File: src/rtl/servo_pkg.sv
// servo_pkg: shared types, default constants and width helpers for the
// servo PWM driver.
//   width_t       16-bit unsigned pulse width in microseconds
//   servo_state_t drive state {IDLE, RUN, FAILSAFE}
//   calc_width()  command -> clamped pulse width
//   slew_step()   saturating move of a width toward a target
package servo_pkg;

    typedef logic [15:0] width_t;

    typedef enum logic [1:0] {
        IDLE     = 2'd0,
        RUN      = 2'd1,
        FAILSAFE = 2'd2
    } servo_state_t;

    localparam int CENTER_US_DEF = 1500;
    localparam int MIN_US_DEF    = 1000;
    localparam int MAX_US_DEF    = 2000;

    // Command is already sign-extended to 16 bits; the math is done in int so
    // negating -128 (or any extreme) cannot overflow.
    function automatic width_t calc_width(input logic signed [15:0] cmd,
                                          input logic inv,
                                          input int center,
                                          input int step,
                                          input int min_us,
                                          input int max_us);
        int c;
        int t;
        c = int'(cmd);
        t = inv ? (center - c * step) : (center + c * step);
        if (t < min_us) t = min_us;
        if (t > max_us) t = max_us;
        return width_t'(t);
    endfunction

    function automatic width_t slew_step(input width_t cur,
                                         input width_t tgt,
                                         input int step);
        int d;
        d = int'(tgt) - int'(cur);
        if (d > step)       return width_t'(int'(cur) + step);
        else if (d < -step) return width_t'(int'(cur) - step);
        else                return tgt;
    endfunction

endpackage

File: src/rtl/servo_pwm_driver_if.sv
// servo_pwm_driver_if: wheel-command handshake between the command source
// (master) and the servo driver (slave).
//   wheel_left/right  signed wheel commands
//   cmd_valid         command pair valid
//   cmd_ready         driver can accept a command
interface servo_pwm_driver_if #(
    parameter int WIDTH_CMD = 8
) ();
    logic signed [WIDTH_CMD-1:0] wheel_left;
    logic signed [WIDTH_CMD-1:0] wheel_right;
    logic                        cmd_valid;
    logic                        cmd_ready;

    modport master (
        output wheel_left, wheel_right, cmd_valid,
        input  cmd_ready
    );

    modport slave (
        input  wheel_left, wheel_right, cmd_valid,
        output cmd_ready
    );
endinterface

File: src/rtl/servo_us_timebase.sv
// servo_us_timebase: microsecond prescaler and frame counter shared by both
// servo channels.
//   clk, reset   clock, async active-high reset
//   us_cnt       microsecond position within the frame, 0..FRAME_US-1
//   frame_start  one-cycle pulse in the cycle us_cnt becomes 0
// The first frame starts on the first microsecond tick after reset rather
// than after a full frame, so the outputs come alive quickly.
module servo_us_timebase
    import servo_pkg::*;
#(
    parameter int CLKS_PER_US = 100,
    parameter int FRAME_US    = 20000
) (
    input  logic   clk,
    input  logic   reset,
    output width_t us_cnt,
    output logic   frame_start
);
    localparam int PW = (CLKS_PER_US > 1) ? $clog2(CLKS_PER_US) : 1;

    logic [PW-1:0] pre;
    logic          started;
    logic          us_tick;

    assign us_tick = (pre == PW'(CLKS_PER_US - 1));

    always_ff @(posedge clk or posedge reset) begin
        if (reset) begin
            pre         <= '0;
            us_cnt      <= '0;
            started     <= 1'b0;
            frame_start <= 1'b0;
        end else begin
            frame_start <= 1'b0;
            if (us_tick) begin
                pre <= '0;
                if (!started || us_cnt == width_t'(FRAME_US - 1)) begin
                    us_cnt      <= '0;
                    frame_start <= 1'b1;
                    started     <= 1'b1;
                end else begin
                    us_cnt <= us_cnt + 16'd1;
                end
            end else begin
                pre <= pre + PW'(1);
            end
        end
    end
endmodule

File: src/rtl/servo_pwm_driver.sv
// servo_pwm_driver: turns signed left/right wheel commands into 50 Hz servo
// pulse-width signals for two continuous-rotation drive servos.
//   clk, reset    clock, async active-high reset
//   enable        drive enable, sampled at frame start
//   cif           command handshake (wheel_left/right, cmd_valid, cmd_ready)
//   servo_left    left PWM output
//   servo_right   right PWM output
//   frame_start   one-cycle pulse at the first clk of each frame
//   failsafe      high while the watchdog holds the outputs at neutral
// Optional: define SERVO_SLEW_LIMIT_EN to limit the per-frame width change
// to SLEW_US.
module servo_pwm_driver
    import servo_pkg::*;
#(
    parameter int WIDTH_CMD       = 8,
    parameter int CLKS_PER_US     = 100,
    parameter int FRAME_US        = 20000,
    parameter int CENTER_US       = CENTER_US_DEF,
    parameter int US_PER_STEP     = 4,
    parameter int MIN_US          = MIN_US_DEF,
    parameter int MAX_US          = MAX_US_DEF,
    parameter bit INVERT_RIGHT    = 1'b1,
`ifdef SERVO_SLEW_LIMIT_EN
    parameter int SLEW_US         = 20,
`endif
    parameter int WATCHDOG_FRAMES = 25
) (
    input  logic                clk,
    input  logic                reset,
    input  logic                enable,
    servo_pwm_driver_if.slave   cif,
    output logic                servo_left,
    output logic                servo_right,
    output logic                frame_start,
    output logic                failsafe
);
    localparam int WDW = $clog2(WATCHDOG_FRAMES + 1);

    width_t       us_cnt;
    servo_state_t state, state_n;
    logic [WDW-1:0] wd, wd_inc;
    logic         rdy_q;
    logic         pending;
    logic         acc;
    logic         cmd_seen;
    logic         pulse_en_n;
    width_t       shadow_l, shadow_r;
    width_t       act_l, act_r, act_l_n, act_r_n;
    width_t       tgt_l_in, tgt_r_in;
    width_t       eff_l, eff_r;

    servo_us_timebase #(
        .CLKS_PER_US (CLKS_PER_US),
        .FRAME_US    (FRAME_US)
    ) u_tb (
        .clk         (clk),
        .reset       (reset),
        .us_cnt      (us_cnt),
        .frame_start (frame_start)
    );

    assign cif.cmd_ready = rdy_q;
    assign acc           = cif.cmd_valid && rdy_q;
    // A command accepted during the frame, or on the frame_start cycle itself.
    assign cmd_seen      = pending || acc;
    assign wd_inc        = wd + WDW'(1);

    assign tgt_l_in = calc_width(16'($signed(cif.wheel_left)), 1'b0,
                                 CENTER_US, US_PER_STEP, MIN_US, MAX_US);
    assign tgt_r_in = calc_width(16'($signed(cif.wheel_right)), INVERT_RIGHT,
                                 CENTER_US, US_PER_STEP, MIN_US, MAX_US);

    // Same-cycle accept bypasses the shadow so it lands in this frame.
    assign eff_l = acc ? tgt_l_in : shadow_l;
    assign eff_r = acc ? tgt_r_in : shadow_r;

    always_ff @(posedge clk or posedge reset) begin
        if (reset) begin
            rdy_q    <= 1'b0;
            pending  <= 1'b0;
            shadow_l <= width_t'(CENTER_US);
            shadow_r <= width_t'(CENTER_US);
        end else begin
            rdy_q <= 1'b1;
            if (acc) begin
                shadow_l <= tgt_l_in;
                shadow_r <= tgt_r_in;
            end
            if (frame_start)  pending <= 1'b0;
            else if (acc)     pending <= 1'b1;
        end
    end

    // FSM: state register
    always_ff @(posedge clk or posedge reset) begin
        if (reset) state <= IDLE;
        else       state <= state_n;
    end

    // FSM: next state, evaluated only at frame boundaries
    always_comb begin
        state_n = state;
        if (frame_start) begin
            if (!enable) begin
                state_n = IDLE;
            end else begin
                case (state)
                    IDLE:     state_n = RUN;
                    RUN:      if (!cmd_seen && wd_inc == WDW'(WATCHDOG_FRAMES))
                                  state_n = FAILSAFE;
                    FAILSAFE: if (cmd_seen) state_n = RUN;
                    default:  state_n = IDLE;
                endcase
            end
        end
    end

    // FSM: outputs. pulse_en_n looks ahead so the pulse can rise right after
    // frame_start with the new frame's enable.
    always_comb begin
        failsafe   = (state == FAILSAFE);
        pulse_en_n = (state_n != IDLE);
    end

    always_ff @(posedge clk or posedge reset) begin
        if (reset) begin
            wd <= '0;
        end else if (frame_start) begin
            if (!enable || state == IDLE || cmd_seen) wd <= '0;
            else if (state == RUN)                    wd <= wd_inc;
        end
    end

    always_comb begin
        act_l_n = act_l;
        act_r_n = act_r;
        if (frame_start) begin
            if (state_n == FAILSAFE) begin
                act_l_n = width_t'(CENTER_US);
                act_r_n = width_t'(CENTER_US);
            end else begin
`ifdef SERVO_SLEW_LIMIT_EN
                act_l_n = slew_step(act_l, eff_l, SLEW_US);
                act_r_n = slew_step(act_r, eff_r, SLEW_US);
`else
                act_l_n = eff_l;
                act_r_n = eff_r;
`endif
            end
        end
    end

    // Outputs are registered from the next-cycle widths so the pulse starts
    // one cycle after frame_start and never glitches mid-frame.
    always_ff @(posedge clk or posedge reset) begin
        if (reset) begin
            act_l       <= width_t'(CENTER_US);
            act_r       <= width_t'(CENTER_US);
            servo_left  <= 1'b0;
            servo_right <= 1'b0;
        end else begin
            act_l       <= act_l_n;
            act_r       <= act_r_n;
            servo_left  <= pulse_en_n && (us_cnt < act_l_n);
            servo_right <= pulse_en_n && (us_cnt < act_r_n);
        end
    end
endmodule

File: src/flat_wrapper.sv
// flat-port wrapper written by rule: the top's interface ports become plain ports
module servo_pwm_driver_flat import servo_pkg::*;
#(
    parameter int WIDTH_CMD       = 8,
    parameter int CLKS_PER_US     = 100,
    parameter int FRAME_US        = 20000,
    parameter int CENTER_US       = CENTER_US_DEF,
    parameter int US_PER_STEP     = 4,
    parameter int MIN_US          = MIN_US_DEF,
    parameter int MAX_US          = MAX_US_DEF,
    parameter bit INVERT_RIGHT    = 1'b1,

    parameter int WATCHDOG_FRAMES = 25
)
  (clk, reset, enable, servo_left, servo_right, frame_start, failsafe, cif_wheel_left, cif_wheel_right, cif_cmd_valid, cif_cmd_ready);
  servo_pwm_driver_if #(.WIDTH_CMD(WIDTH_CMD)) cif_i ();
  input  logic clk;
  input  logic reset;
  input  logic enable;
  output logic servo_left;
  output logic servo_right;
  output logic frame_start;
  output logic failsafe;
  input wire logic [$bits(cif_i.wheel_left)-1:0] cif_wheel_left;
  input wire logic [$bits(cif_i.wheel_right)-1:0] cif_wheel_right;
  input wire logic [$bits(cif_i.cmd_valid)-1:0] cif_cmd_valid;
  output wire logic [$bits(cif_i.cmd_ready)-1:0] cif_cmd_ready;
  assign cif_i.wheel_left = cif_wheel_left;
  assign cif_i.wheel_right = cif_wheel_right;
  assign cif_i.cmd_valid = cif_cmd_valid;
  assign cif_cmd_ready = cif_i.cmd_ready;
  servo_pwm_driver #(.WIDTH_CMD(WIDTH_CMD), .CLKS_PER_US(CLKS_PER_US), .FRAME_US(FRAME_US), .CENTER_US(CENTER_US), .US_PER_STEP(US_PER_STEP), .MIN_US(MIN_US), .MAX_US(MAX_US), .INVERT_RIGHT(INVERT_RIGHT), .WATCHDOG_FRAMES(WATCHDOG_FRAMES)) u_core (.clk(clk), .reset(reset), .enable(enable), .cif(cif_i), .servo_left(servo_left), .servo_right(servo_right), .frame_start(frame_start), .failsafe(failsafe));
endmodule
File: config.mk
export PLATFORM = asap7
export DESIGN_NAME = servo_pwm_driver_flat
export DESIGN_NICKNAME = d
export VERILOG_FILES = /design/src/rtl/servo_pkg.sv /design/src/rtl/servo_pwm_driver_if.sv /design/src/rtl/servo_us_timebase.sv /design/src/rtl/servo_pwm_driver.sv /design/src/flat_wrapper.sv
export SDC_FILE = /design/constraint.sdc
export NUM_CORES = 1
export LEC_CHECK = 0
export BUFFER_PORTS_ARGS = -buffer_cell BUFx2_ASAP7_75t_R
export CORE_ASPECT_RATIO = 0.8
export CORE_MARGIN = 0.75
export CORE_UTILIZATION = 51
export CORNER = TC
export DETAILED_ROUTE_END_ITERATION = 10
export PLACE_DENSITY = 0.7
export SLEW_MARGIN = 0
export SYNTH_ARGS = -nofsm -noshare
export SYNTH_HDL_FRONTEND = slang
export SYNTH_SLANG_ARGS = --single-unit
File: constraint.sdc
# times in ps, capacitances in fF
create_clock -name clk -period 852 [get_ports clk]
set_input_delay 170.4 -clock clk [delete_from_list [all_inputs] [get_ports clk]]
set_output_delay 170.4 -clock clk [all_outputs]
set_load 0.5 [all_outputs]
==> PnR_summary.wiki, run 1 <==
{| class="wikitable"
! Metric !! Value
|-
| Run status || finished clean
|-
| Net switching power || 0.0000622 W
|-
| Starting density of the core || 52.5%
|-
| Routed vias/inst || 7.29
|-
| Post-Place Worst Slack || 297 ps
|-
| Initial DRC Count || between 100 and 150
|-
| Transition time at the pin with the least slew margin || 262 ps
|-
| Max-slew violation count || 0
|-
| Gate Count Post-Synth || 502
|-
| Crit-path max FO || 8
|-
| Combined global-route utilization of all metal layers || 9.06%
|-
| Clock network fraction of total power || 42.9%
|-
| Shortest period the worst path allows || 542 ps
|-
| Number of buffers added by the clock tree synthesis step || 9
|-
| Horizontal die dimension || 15.4 um
|-
| Hold WC Path Type || flop to flop
|-
| Core region area || ~150 sq um
|-
| Worst Path Arrival || 594 ps
|-
| Number of nets in the layout || 620
|-
| Distinct cell type count of the synthesized netlist || 34
|-
| Total congestion overflow after global routing || 0
|-
| Synthesized-area fraction occupied by adder cells || 1.67%
|-
| P_leak || 63.1 nW
|-
| Count of nets left with antenna violations after detail routing || 0
|-
| Combinational Power Share || 10.6%
|-
| Xor-xnor portion of the synthesized cell area || 6.52%
|-
| Synth Register Bits || 100
|-
| Cell taking the most area after synthesis || DFFASRHQNx1_ASAP7_75t_R
|-
| Number of standard-cell rows in the floorplan || 40
|-
| Area Overhead vs Synth || 9.91%
|-
| Clk Latency, worst-skew pair || 68 ps
|-
| Clock sinks || 100
|-
| Aggregate routed wire length || 1390 um
|-
| CTS tree || done
|-
| Kind of launch point of the worst setup path || flop
|-
| Number of setup violations in the final report || 0
|-
| Power density over the cells || between 2000 and 2500 nW/um^2
|-
| Remaining routing DRC violations || 0
|-
| Average instance area after synthesis || around 0.16 sq um
|-
| Final hold violations || 0
|-
| Maximum vdd drop || approximately 1.0 mV
|-
| Die span in y || 12.6 um
|-
| Boundary pin count || 25
|-
| Worst Clk Skew || 5.92 ps
|-
| Worst r2r path cells || 9
|-
| Critical path buffers and inverters || 0
|-
| Die area || 194 sq um
|-
| CTS hold repair buffers || 0
|-
| Compound-cell area share of the yosys netlist || 18.8%
|-
| Number of antenna diodes || 0
|-
| Pin count of the biggest net entering global routing || 64
|-
| Post-route worst setup slack || 310 ps
|-
| Proportion of synthesized chip area in sequential cells || 48.1%
|-
| Capturing element type of the critical path || flop
|-
| Maximum count of clock buffers along a single path || 2
|-
| Top cell family by delay on the critical path || simple AND/OR/NAND/NOR gates
|-
| Required arrival time at the worst endpoint || 904 ps
|-
| Number of fill cells in the layout || roughly 760
|-
| Number of detailed-route iterations in the first pass || 4
|-
| Top area cells in the synthesized netlist || DFFASRHQNx1_ASAP7_75t_R, XNOR2x2_ASAP7_75t_R, NAND2x1_ASAP7_75t_R
|-
| Tcrit/Tclk final || about 64%
|-
| # Max-Cap Violations || 0
|-
| Cell Int Power || 0.000138 W
|-
| Vias || approximately 5000
|-
| Number of post-CTS setup repair buffers || 0
|-
| Root Driver || BUFx4_ASAP7_75t_R
|-
| Sequence of cells on the critical path || OR3x1 > OR5x1 > OR3x1 > OR5x1 > OR5x1 > OR4x1 > OR3x1 > XOR2x2 > AND2x2
|-
| Quantity of gates resized following cts || 0
|-
| Simple-gate share of the synthesized area || 18.4%
|-
| Main combinational cell family by area after synthesis || compound AO/OA/AOI/OAI gates
|-
| Count of input and output buffers || 24
|-
| Post-layout util || 57.7%
|-
| Wire length of the first global-routing pass || 2260 um
|-
| Cell count of the worst hold path || 1
|-
| Fraction of post-synthesis cell area in the top cell type by area || 48.1%
|-
| Via count of the first global-routing pass || 4464
|-
| Relative slew margins || 18.2%
|-
| Cell with the largest stage delay on the worst path || DFFASRHQNx1_ASAP7_75t_R
|-
| Placer Congestion || 0.616
|-
| Peak per-stage delay on the critical path || 81 ps
|-
| Post-DR wirelength/cell || 2.04 um
|-
| HPWL after detailed placement || 989 um
|-
| Maximum frequency from static timing analysis || 1.84 GHz
|-
| Top_reg_cell synth || DFFASRHQNx1_ASAP7_75t_R
|-
| Netlist Area Pre-Place || 78.7 sq um
|-
| Crit path depth || 9
|-
| Sw Share || 31.1%
|-
| Post-synthesis async set-or-reset flop share || 100%
|-
| Number of warnings reported in the yosys synthesis log || 1
|-
| Depth of the CTS H-tree || 3
|-
| Share of power burned in registers || 46.5%
|-
| Worst-path clk slew || 27 ps
|-
| Total Negative Setup Slacks || 0 ps
|-
| Classification of the worst setup path || flop to flop
|-
| Register-to-register setup slack || 310 ps
|-
| Ratio of cells with drive above 1 in the final layout || 27.4%
|-
| RSZ-0062 raised after global routing || no
|}
==> flip-flops by register name, summed over array words and instances, names as in the netlist <==
| name | cells |
|---|---|
| u_core.cif.cmd_ready | 1 |
| u_core.u_tb.started | 1 |
| u_core.u_tb.us_cnt | 16 |
| u_core.wd | 5 |
| u_core.act_r | 16 |
| u_core.act_l | 16 |
| u_core.pending | 1 |
| u_core.servo_left | 1 |
| u_core.shadow_l | 16 |
| u_core.servo_right | 1 |
| u_core.state | 2 |
| u_core.u_tb.frame_start | 1 |
| u_core.shadow_r | 16 |
| u_core.u_tb.pre | 7 |
==> final cells by class <==
type	count	area, sq um	area share [%]
Clock buffer	13	1.68	1.94
Clock inverter	3	0.306	0.354
Inverter	49	2.17	2.51
Multi-Input combinational cell	312	35.7	41.3
Sequential cell	100	37.9	43.8
Tap cell	80	2.33	2.70
Tie cell	101	4.42	5.10
Timing Repair Buffer	27	2.01	2.32
==> through the flow <==
step                area, sq um  cells  power [W]  hold WS [ps]
floorplan                  83.1    602   0.000113          51.0
global placement           84.6    669   0.000117          53.6
detailed placement         84.6    669   0.000117          55.4
CTS                        86.5    685   0.000201          54.2
global route               86.5    685   0.000207          55.6
finish                     86.5    685   0.000200          53.9
==> Yosys cell counts, drive strengths merged (3+ instances only) <==
cell and n:
AO21 25, AO31 6, XNOR2 22, OR3 14, BUF 40, OR4 12, OA222 3, NAND2 34
OAI22 3, AOI21 6, OR5 8, AND2 18, AO22 9, OA211 8, XOR2 10, OR2 11
OA31 9, AND3 23, OA22 3, MAJ 10, AO32 3, OA21 20, NOR2 22, INV 49
DFFASRHQN 100, OAI21 11, AO221 4, AND4 10
==> placed cells by master, fill, tap and decap left out, types with 10 or more instances in the layout <==
master                   count
OA21x2_ASAP7_75t_R          20
AO21x1_ASAP7_75t_R          25
OR3x1_ASAP7_75t_R           14
BUFx2_ASAP7_75t_R           24
OR2x2_ASAP7_75t_R           11
AND2x2_ASAP7_75t_R          18
AND4x1_ASAP7_75t_R          10
NOR2x1_ASAP7_75t_R          22
XNOR2x2_ASAP7_75t_R         22
INVx1_ASAP7_75t_R           48
TIEHIx1_ASAP7_75t_R        101
DFFASRHQNx1_ASAP7_75t_R    100
AND3x1_ASAP7_75t_R          23
OR4x1_ASAP7_75t_R           12
XOR2x2_ASAP7_75t_R          10
NAND2x1_ASAP7_75t_R         34
MAJx2_ASAP7_75t_R           10
OAI21x1_ASAP7_75t_R         11
==> cell families after synthesis <==
group	count (synthesis)
other	1
adder cells (fa/ha/maj)	10
AO/OA/AOI/OAI	114
flip-flops	100
XOR/XNOR	32
buffers and inverters	89
AND/OR/NAND/NOR	156
==> metal layers <==
layer  share of wire, %  global-route usage, %  routed length (um)
M7                    0                      0                   0
M3                   48                   17.1                 665
M2                   42                   22.9                 582
M6                0.072                      0                   1
M4                  8.1                   2.52                 113
M5                  2.2                   2.19                  30
==> power by group through the flow <==
stage | Sequential [W] | Combinational (W) | Clock (W)
finish | 0.0000930 | 0.0000211 | 0.0000857
global route | 0.0000931 | 0.0000226 | 0.0000917
CTS | 0.0000930 | 0.0000211 | 0.0000871
detailed placement | 0.0000960 | 0.0000210 | 0
global placement | 0.0000961 | 0.0000209 | 0
floorplan | 0.0000961 | 0.0000173 | 0
==> final timing paths <==
| path | from | end |
|---|---|---|
| min reg2reg | u_core.shadow_l[12] | u_core.shadow_l[12] |
| min in group asynchronous | reset | u_core.shadow_l[11] |
| max | u_core.u_tb.pre[0] | u_core.u_tb.us_cnt[15] |
| max in group asynchronous | reset | u_core.u_tb.started |
| max reg2reg | u_core.u_tb.pre[0] | u_core.u_tb.us_cnt[15] |
| min | u_core.shadow_l[12] | u_core.shadow_l[12] |
Note: power is estimated with default switching activity, not from simulation.
==> run 2: changes to the inputs <==
Settings changed: ABC_AREA from default to 1.
Clock period 852 ps to 520 ps, I/O delays scaled along.
==> run 2 against run 1 <==
Synthesized cell count up 31%. Register-to-register slack worse by 240 ps. Sequential power up 82%. Core utilization about the same. Worst hold slack worse by 2.0 ps. Die area up 11%. Clock skew about the same. Critical endpoint is now u_core.servo_left. Final cell count up 27%. Combinational power rose to 2.6 times the previous value. Worst setup slack worse by 240 ps. Routed wire length up 13%.
==> PnR_summary.wiki, run 2 <==
{| class="wikitable"
! Metric !! Value
|-
| Top area cells in the synthesized netlist || DFFASRHQNx1_ASAP7_75t_R, NOR2x1_ASAP7_75t_R, INVx1_ASAP7_75t_R
|-
| Die area || 215 sq um (+11%)
|-
| P_leak || 70.0 nW (+11%)
|-
| Area Overhead vs Synth || 11.3%
|-
| Maximum vdd drop || 1.71 mV (+71%)
|-
| Number of setup violations in the final report || 0 (unchanged)
|-
| Distinct cell type count of the synthesized netlist || 39 (+15%)
|-
| Cell count of the worst hold path || 0 (-1)
|-
| Worst Clk Skew || 5.94 ps (+0.0292 ps)
|-
| Total Negative Setup Slacks || 0 ps (unchanged)
|-
| Starting density of the core || 51.8% (-0.71 points)
|-
| Worst Path Arrival || 505 ps (-89 ps)
|-
| Classification of the worst setup path || flop to flop
|-
| Average instance area after synthesis || 0.135 sq um (-14%)
|-
| Transition time at the pin with the least slew margin || 254 ps (-7.50 ps)
|-
| Post-Place Worst Slack || 36.2 ps (-260 ps)
|-
| Quantity of gates resized following cts || 0 (unchanged)
|-
| Wire length of the first global-routing pass || 2580 um (+14%)
|-
| Proportion of synthesized chip area in sequential cells || 42.9% (-5.2 points)
|-
| Synth top cells by count || INVx1_ASAP7_75t_R, DFFASRHQNx1_ASAP7_75t_R, NOR2x1_ASAP7_75t_R
|-
| HPWL after detailed placement || 1200 um (+22%)
|-
| Worst-path clk slew || 29 ps (+2 ps)
|-
| Crit-path max FO || 14 (+6)
|-
| Post-route worst setup slack || 66.0 ps (-244 ps)
|-
| Boundary pin count || 25 (unchanged)
|-
| Simple-gate share of the synthesized area || 25.4% (+7.0 points)
|-
| Run status || finished clean
|-
| Number of post-CTS setup repair buffers || 0 (unchanged)
|-
| Placer Congestion || 0.575 (-6.6%)
|-
| CTS hold repair buffers || 0 (unchanged)
|-
| Compound-cell area share of the yosys netlist || 18.8% (about the same)
|-
| Routed vias/inst || 6.65 (-8.8%)
|-
| Synthesized-area fraction occupied by adder cells || 0.445% (-1.2 points)
|-
| Die span in y || 13.3 um (+5.2%)
|-
| Fraction of post-synthesis cell area in the top cell type by area || 42.9% (-5.2 points)
|-
| Initial DRC Count || 133 (+21%)
|-
| Shortest period the worst path allows || 454 ps (-88.2 ps)
|-
| Maximum count of clock buffers along a single path || 2 (unchanged)
|-
| Kind of launch point of the worst setup path || flop
|-
| Capturing element type of the critical path || flop
|-
| Vias || 5792 (+16%)
|-
| Aggregate routed wire length || 1570 um (+13%)
|-
| Maximum frequency from static timing analysis || 2.20 GHz (+19%)
|-
| Core region area || 171 sq um (+14%)
|-
| Netlist Area Pre-Place || 88.4 sq um (+12%)
|-
| Post-synthesis async set-or-reset flop share || 100% (unchanged)
|-
| Main combinational cell family by area after synthesis || simple AND/OR/NAND/NOR gates
|-
| Via count of the first global-routing pass || 5367 (+20%)
|-
| Final hold violations || 0 (unchanged)
|-
| RSZ-0062 raised after global routing || no
|-
| Count of nets left with antenna violations after detail routing || 0 (unchanged)
|-
| Synth Register Bits || 100 (unchanged)
|-
| Most frequent cells in the layout || INVx1_ASAP7_75t_R, TIEHIx1_ASAP7_75t_R, DFFASRHQNx1_ASAP7_75t_R
|-
| Number of nets in the layout || 800 (+29%)
|-
| Ratio of cells with drive above 1 in the final layout || 18.1% (-9.3 points)
|-
| Xor-xnor portion of the synthesized cell area || 4.55% (-2.0 points)
|-
| Number of detailed-route iterations in the first pass || 4 (unchanged)
|-
| Relative slew margins || 20.6% (+2.3 points)
|-
| Hold WC Path Type || flop to flop
|-
| Clk Latency, worst-skew pair || 69 ps (about the same)
|-
| Power density over the cells || 3710 nW/um^2 (+61%)
|-
| Root Driver || BUFx4_ASAP7_75t_R
|-
| Number of standard-cell rows in the floorplan || 43 (+7.5%)
|-
| Count of input and output buffers || 24 (unchanged)
|-
| Cell taking the most area after synthesis || DFFASRHQNx1_ASAP7_75t_R
|-
| Total power after layout || 0.000365 W (+83%)
|-
| Tcrit/Tclk final || 87.3% (+24 points)
|-
| Number of buffers added by the clock tree synthesis step || 9 (unchanged)
|-
| Number of fill cells in the layout || 923 (+21%)
|-
| Number of antenna diodes || 0 (unchanged)
|-
| Max-slew violation count || 0 (unchanged)
|-
| Gate Count Post-Synth || 656 (+31%)
|-
| Post-DR wirelength/cell || 1.80 um (-11%)
|-
| Required arrival time at the worst endpoint || 571 ps (-333 ps)
|-
| Top_reg_cell synth || DFFASRHQNx1_ASAP7_75t_R
|-
| Top-count cell post-synth || INVx1_ASAP7_75t_R
|-
| Remaining routing DRC violations || 0 (unchanged)
|-
| Horizontal die dimension || 16.2 um (+5.4%)
|-
| CTS tree || done
|-
| Leading cell type in the layout, fill and taps excluded || INVx1_ASAP7_75t_R
|-
| Total congestion overflow after global routing || 0 (unchanged)
|-
| Depth of the CTS H-tree || 3 (unchanged)
|-
| Combined global-route utilization of all metal layers || 9.29% (+0.23 points)
|-
| # Max-Cap Violations || 0 (unchanged)
|-
| Number of warnings reported in the yosys synthesis log || 1 (unchanged)
|-
| Clock sinks || 100 (unchanged)
|-
| Worst r2r path cells || 14 (+5)
|-
| Pin count of the biggest net entering global routing || 62 (-3.1%)
|}
==> run 2: cell count changes after synthesis, sizes merged, moves of 21 or more <==
| cell | previous run | this run |
|---|---|---|
| OAI21 | 11 | 39 |
| NAND2 | 34 | 58 |
| BUF | 40 | 17 |
| AND2 | 18 | 39 |
| AOI21 | 6 | 45 |
| INV | 49 | 126 |
| XNOR2 | 22 | 1 |
| NOR2 | 22 | 88 |
==> run 2: worst paths after layout <==
path	startpoint	to	slack (ps)
max	u_core.wd[0]	u_core.servo_left	66
min	u_core.u_tb.pre[0]	u_core.u_tb.pre[0]	52
max reg2reg	u_core.wd[0]	u_core.servo_left	66
min reg2reg	u_core.u_tb.pre[0]	u_core.u_tb.pre[0]	52
max in group asynchronous	reset	u_core.shadow_r[13]	299
min in group asynchronous	reset	u_core.u_tb.pre[0]	68
==> run 2: power by group <==
group / switching (W) / leakage (nW) / total, W / internal [W]
clock network: 0.0000766 / 2.55 / 0.000140 / 0.0000637
registers: 0.00000283 / 16.6 / 0.000169 / 0.000166
logic: 0.0000365 / 50.9 / 0.0000558 / 0.0000193
total: 0.000116 / 70.0 / 0.000365 / 0.000249
==> run 2: through the flow <==
step / instances / hold WS, ps / util (%) / cell area [sq um]
2_1_floorplan: 756 / 49.3 / - / 92.8
3_3_place_gp: 855 / 51.0 / 56.5 / 96.4
3_5_place_dp: 855 / 51.5 / 56.5 / 96.4
4_1_cts: 871 / 52.2 / 57.7 / 98.4
5_1_grt: 871 / 54.0 / 57.7 / 98.4
6_report: 871 / 51.9 / 57.7 / 98.4
==> run 2: kinds of logic after synthesis <==
logic type	after synthesis
xor+xnor	25
other cells	1
fa+ha+maj	3
flops	100
simple gates	239
buf+inv	143
compound gates	145
==> run 2: worst max-delay path: stages (launching register included) <==
cell and delay (ps):
DFFASRHQNx1_ASAP7_75t_R 84, NOR2x2_ASAP7_75t_R 34, NAND2x2_ASAP7_75t_R 19, NOR2x1_ASAP7_75t_R 15
OAI21x1_ASAP7_75t_R 21, OAI21x1_ASAP7_75t_R 18, AOI21x1_ASAP7_75t_R 59, BUFx6f_ASAP7_75t_R 46
AOI21x1_ASAP7_75t_R 23, XOR2x2_ASAP7_75t_R 34, NAND2x1_ASAP7_75t_R 18, NOR3x1_ASAP7_75t_R 19
NAND2x1_ASAP7_75t_R 15, AOI21x1_ASAP7_75t_R 12, NOR2x1_ASAP7_75t_R 10
==> run 2: area by class of cell <==
cell class | instances | area [sq um] | share of cell area [%]
clock buffer | 13 | 1.68 | 1.70
tie | 101 | 4.42 | 4.49
timing repair buffer | 30 | 2.39 | 2.43
sequential | 100 | 37.9 | 38.5
inverter | 126 | 5.70 | 5.79
multi-input combinational | 412 | 43.5 | 44.2
clock inverter | 3 | 0.306 | 0.311
tap | 86 | 2.51 | 2.55
==> run 2: routing by layer <==
metal	GRT usage, %	vias to the layer above	routed length [um]	share of wire [%]
M3	18.2	274	782	50
M4	2.43	25	110	7.0
M5	1.63	0	17	1.1
M6	0	0	0	0
M1	-	2209	-	-
M7	0	-	0	0
M2	23.2	3284	661	42
==> run 3: changes to the inputs <==
Settings changed: CELL_PAD_IN_SITES_DETAIL_PLACEMENT from default to 0, CELL_PAD_IN_SITES_GLOBAL_PLACEMENT from default to 1, CTS_BUF_LIST from default to BUFx8_ASAP7_75t_R BUFx16f_ASAP7_75t_R, PLACE_DENSITY 0.7 to default, PLACE_DENSITY_LB_ADDON from default to 0.1.
==> run 3 against run 2 <==
Flip-flop and latch count is the same. Maximum frequency is 11% higher. Clock power up 8%. Routed wire length shrank 0.64%. Register-to-register slack better by 43 ps. First-iteration DRC count fell by 5.3%. Highest routed layer unchanged.
==> PnR_summary.wiki, run 3 (same netlist as run 2, synthesis figures left out) <==
{| class="wikitable"
! Metric !! Value
|-
| Pin count of the biggest net entering global routing || 66 (+6.5%)
|-
| Via count of the first global-routing pass || 5284 (-1.5%)
|-
| Initial DRC Count || 126 (-5.3%)
|-
| Horizontal die dimension || 16.2 um (unchanged)
|-
| Aggregate routed wire length || 1560 um (-0.64%)
|-
| HPWL after detailed placement || 1200 um (+0.17%)
|-
| Combined global-route utilization of all metal layers || 9.30% (about the same)
|-
| Placer Congestion || 0.623 (+8.3%)
|-
| Worst Clk Skew || 4.20 ps (-1.75 ps)
|-
| Required arrival time at the worst endpoint || 559 ps (-12 ps)
|-
| Number of fill cells in the layout || 971 (+5.2%)
|-
| Number of buffers added by the clock tree synthesis step || 9 (unchanged)
|-
| Cells after DPL || 855 (unchanged)
|-
| Global Route M2 Usage || 23.5% (+0.28 points)
|-
| Quantity of gates resized following cts || 0 (unchanged)
|-
| Sw Share || 30.6% (-1.1 points)
|-
| Share of power burned in registers || 45.2% (-1.1 points)
|-
| Count of nets left with antenna violations after detail routing || 0 (unchanged)
|-
| Clock network fraction of total power || 40.2% (+1.8 points)
|-
| Cell Int Power || 0.000262 W (+4.9%)
|-
| Shortest period the worst path allows || 411 ps (-43.2 ps)
|-
| Depth of the CTS H-tree || 3 (unchanged)
|-
| Run status || finished clean
|-
| Maximum vdd drop || 2.32 mV (+35%)
|-
| Clock sinks || 100 (unchanged)
|-
| Maximum count of clock buffers along a single path || 2 (unchanged)
|-
| Worst Path Arrival || 450 ps (-55 ps)
|-
| Core region area || 171 sq um (unchanged)
|-
| Post-route worst setup slack || 109 ps (+43.2 ps)
|-
| Final instance area || 98.6 sq um (+0.25%)
|-
| Area Overhead vs Synth || 11.6%
|-
| Most frequent cells in the layout || INVx1_ASAP7_75t_R, TIEHIx1_ASAP7_75t_R, DFFASRHQNx1_ASAP7_75t_R
|-
| Hold WC Path Type || flop to flop
|-
| Count of input and output buffers || 24 (unchanged)
|-
| Tcrit/Tclk final || 79.0% (-8.3 points)
|-
| Number of detailed-route iterations in the first pass || 3 (-1)
|-
| P_leak || 70.4 nW (+0.58%)
|-
| Transition time at the pin with the least slew margin || 256 ps (+1.52 ps)
|-
| Post-DR wirelength/cell || 1.80 um (-0.52%)
|-
| Number of post-CTS setup repair buffers || 0 (unchanged)
|-
| Post-Place Worst Slack || 70.3 ps (+34.0 ps)
|-
| Leading cell type in the layout, fill and taps excluded || INVx1_ASAP7_75t_R
|-
| Most heavily used metal layer in global routing || M2
|-
| Relative slew margins || 20.1% (-0.47 points)
|-
| Vias || 5721 (-1.2%)
|-
| CTS tree || done
|-
| Routed vias/inst || 6.58 (-1.1%)
|-
| Root Driver || BUFx8_ASAP7_75t_R
|-
| Maximum frequency from static timing analysis || 2.43 GHz (+11%)
|-
| Ratio of cells with drive above 1 in the final layout || 17.9% (-0.23 points)
|-
| Power density over the cells || 3820 nW/um^2 (+2.9%)
|-
| Wire length of the first global-routing pass || 2550 um (-1.0%)
|-
| Number of standard-cell rows in the floorplan || 43 (unchanged)
|-
| Starting density of the core || 51.8% (unchanged)
|-
| Area after detailed placement || 96.4 sq um (unchanged)
|-
| Number of setup violations in the final report || 0 (unchanged)
|-
| Classification of the worst setup path || flop to flop
|-
| Final hold violations || 0 (unchanged)
|-
| Capturing element type of the critical path || flop
|-
| Boundary pin count || 25 (unchanged)
|-
| Die area || 215 sq um (unchanged)
|-
| CTS hold repair buffers || 0 (unchanged)
|-
| # Max-Cap Violations || 0 (unchanged)
|-
| M3 track demand over resource in global routing || 17.9% (-0.32 points)
|-
| Clk Latency, worst-skew pair || 57 ps (-12 ps)
|-
| M4 routing resource usage after global routing || 2.19% (-0.24 points)
|-
| Worst-path clk slew || 20 ps (-9 ps)
|-
| Max-slew violation count || 0 (unchanged)
|-
| Remaining routing DRC violations || 0 (unchanged)
|-
| Total congestion overflow after global routing || 0 (unchanged)
|-
| Combinational Power Share || 14.7% (-0.6 points)
|-
| Net switching power || 0.000115 W (-0.54%)
|-
| Crit-path max FO || 8 (-6)
|-
| Final cell count without fillers || 870 (-0.11%)
|-
| RSZ-0062 raised after global routing || no
|-
| Kind of launch point of the worst setup path || flop
|-
| Number of nets in the layout || 800 (unchanged)
|-
| Die span in y || 13.3 um (unchanged)
|-
| Total Negative Setup Slacks || 0 ps (unchanged)
|-
| Number of antenna diodes || 0 (unchanged)
|}
run 3: cell types whose count changed in the layout (fill, tap and decap cells not counted), sizes merged:
cell and delta:
INV +1, BUF -2
run 3: per-layer routing:
layer	wire length (um)	part of all wire [%]
M7	0	0
M6	0	0
M5	22	1.4
M4	106	6.8
M3	747	48
M2	685	44
run 3: power groups by stage:
| stage | Combinational (W) | Clock [W] | Sequential, W |
|---|---|---|---|
| after detailed placement | 0.0000550 | 0 | 0.000175 |
| after global routing | 0.0000589 | 0.000162 | 0.000170 |
| after global placement | 0.0000546 | 0 | 0.000174 |
| final | 0.0000552 | 0.000151 | 0.000170 |
| after CTS | 0.0000552 | 0.000154 | 0.000170 |
| after floorplan | 0.0000464 | 0 | 0.000174 |
run 3: area by class of cell:
cell class	count	area, sq um	area share [%]
multi-input combinational	412	43.5	44.1
sequential	100	37.9	38.4
clock inverter	4	0.306	0.310
tap	86	2.51	2.54
tie	101	4.42	4.48
inverter	126	5.70	5.78
clock buffer	11	1.92	1.95
timing repair buffer	30	2.39	2.42
run 3: per-stage QoR:
stage          power [W]  util [%]  hold WS, ps
3_5_place_dp    0.000230      56.5         51.6
5_1_grt         0.000391      57.8         54.6
4_1_cts         0.000380      57.8         53.0
6_report        0.000377      57.8         52.5
2_1_floorplan   0.000221         -         49.3
3_3_place_gp    0.000229      56.5         51.1
run 3: path summary, 6_finish.rpt:
kind,slack (ps),endpoint,cells past startpoint,startpoint
worst max-delay path,109,u_core.servo_left,14,u_core.wd[0]
worst min-delay path,53,u_core.u_tb.pre[0],0,u_core.u_tb.pre[0]
worst max register to register,109,u_core.servo_left,14,u_core.wd[0]
worst min register to register,53,u_core.u_tb.pre[0],0,u_core.u_tb.pre[0]
max in group asynchronous,299,u_core.wd[4],3,reset
min in group asynchronous,81,u_core.u_tb.us_cnt[0],2,reset
run 3: worst max-delay path, stage by stage (launching register included):
cell	delay (ps)
DFFASRHQNx1_ASAP7_75t_R	81
NOR2x2_ASAP7_75t_R	33
NAND2x2_ASAP7_75t_R	19
NOR2x1_ASAP7_75t_R	16
OAI21x1_ASAP7_75t_R	21
OAI21x1_ASAP7_75t_R	17
AOI21x1_ASAP7_75t_R	55
INVx5_ASAP7_75t_R	19
NAND2x2_ASAP7_75t_R	20
AOI21x1_ASAP7_75t_R	26
OAI21x1_ASAP7_75t_R	22
NOR3x1_ASAP7_75t_R	21
AOI21x1_ASAP7_75t_R	15
OAI21x1_ASAP7_75t_R	12
NOR2x1_ASAP7_75t_R	12
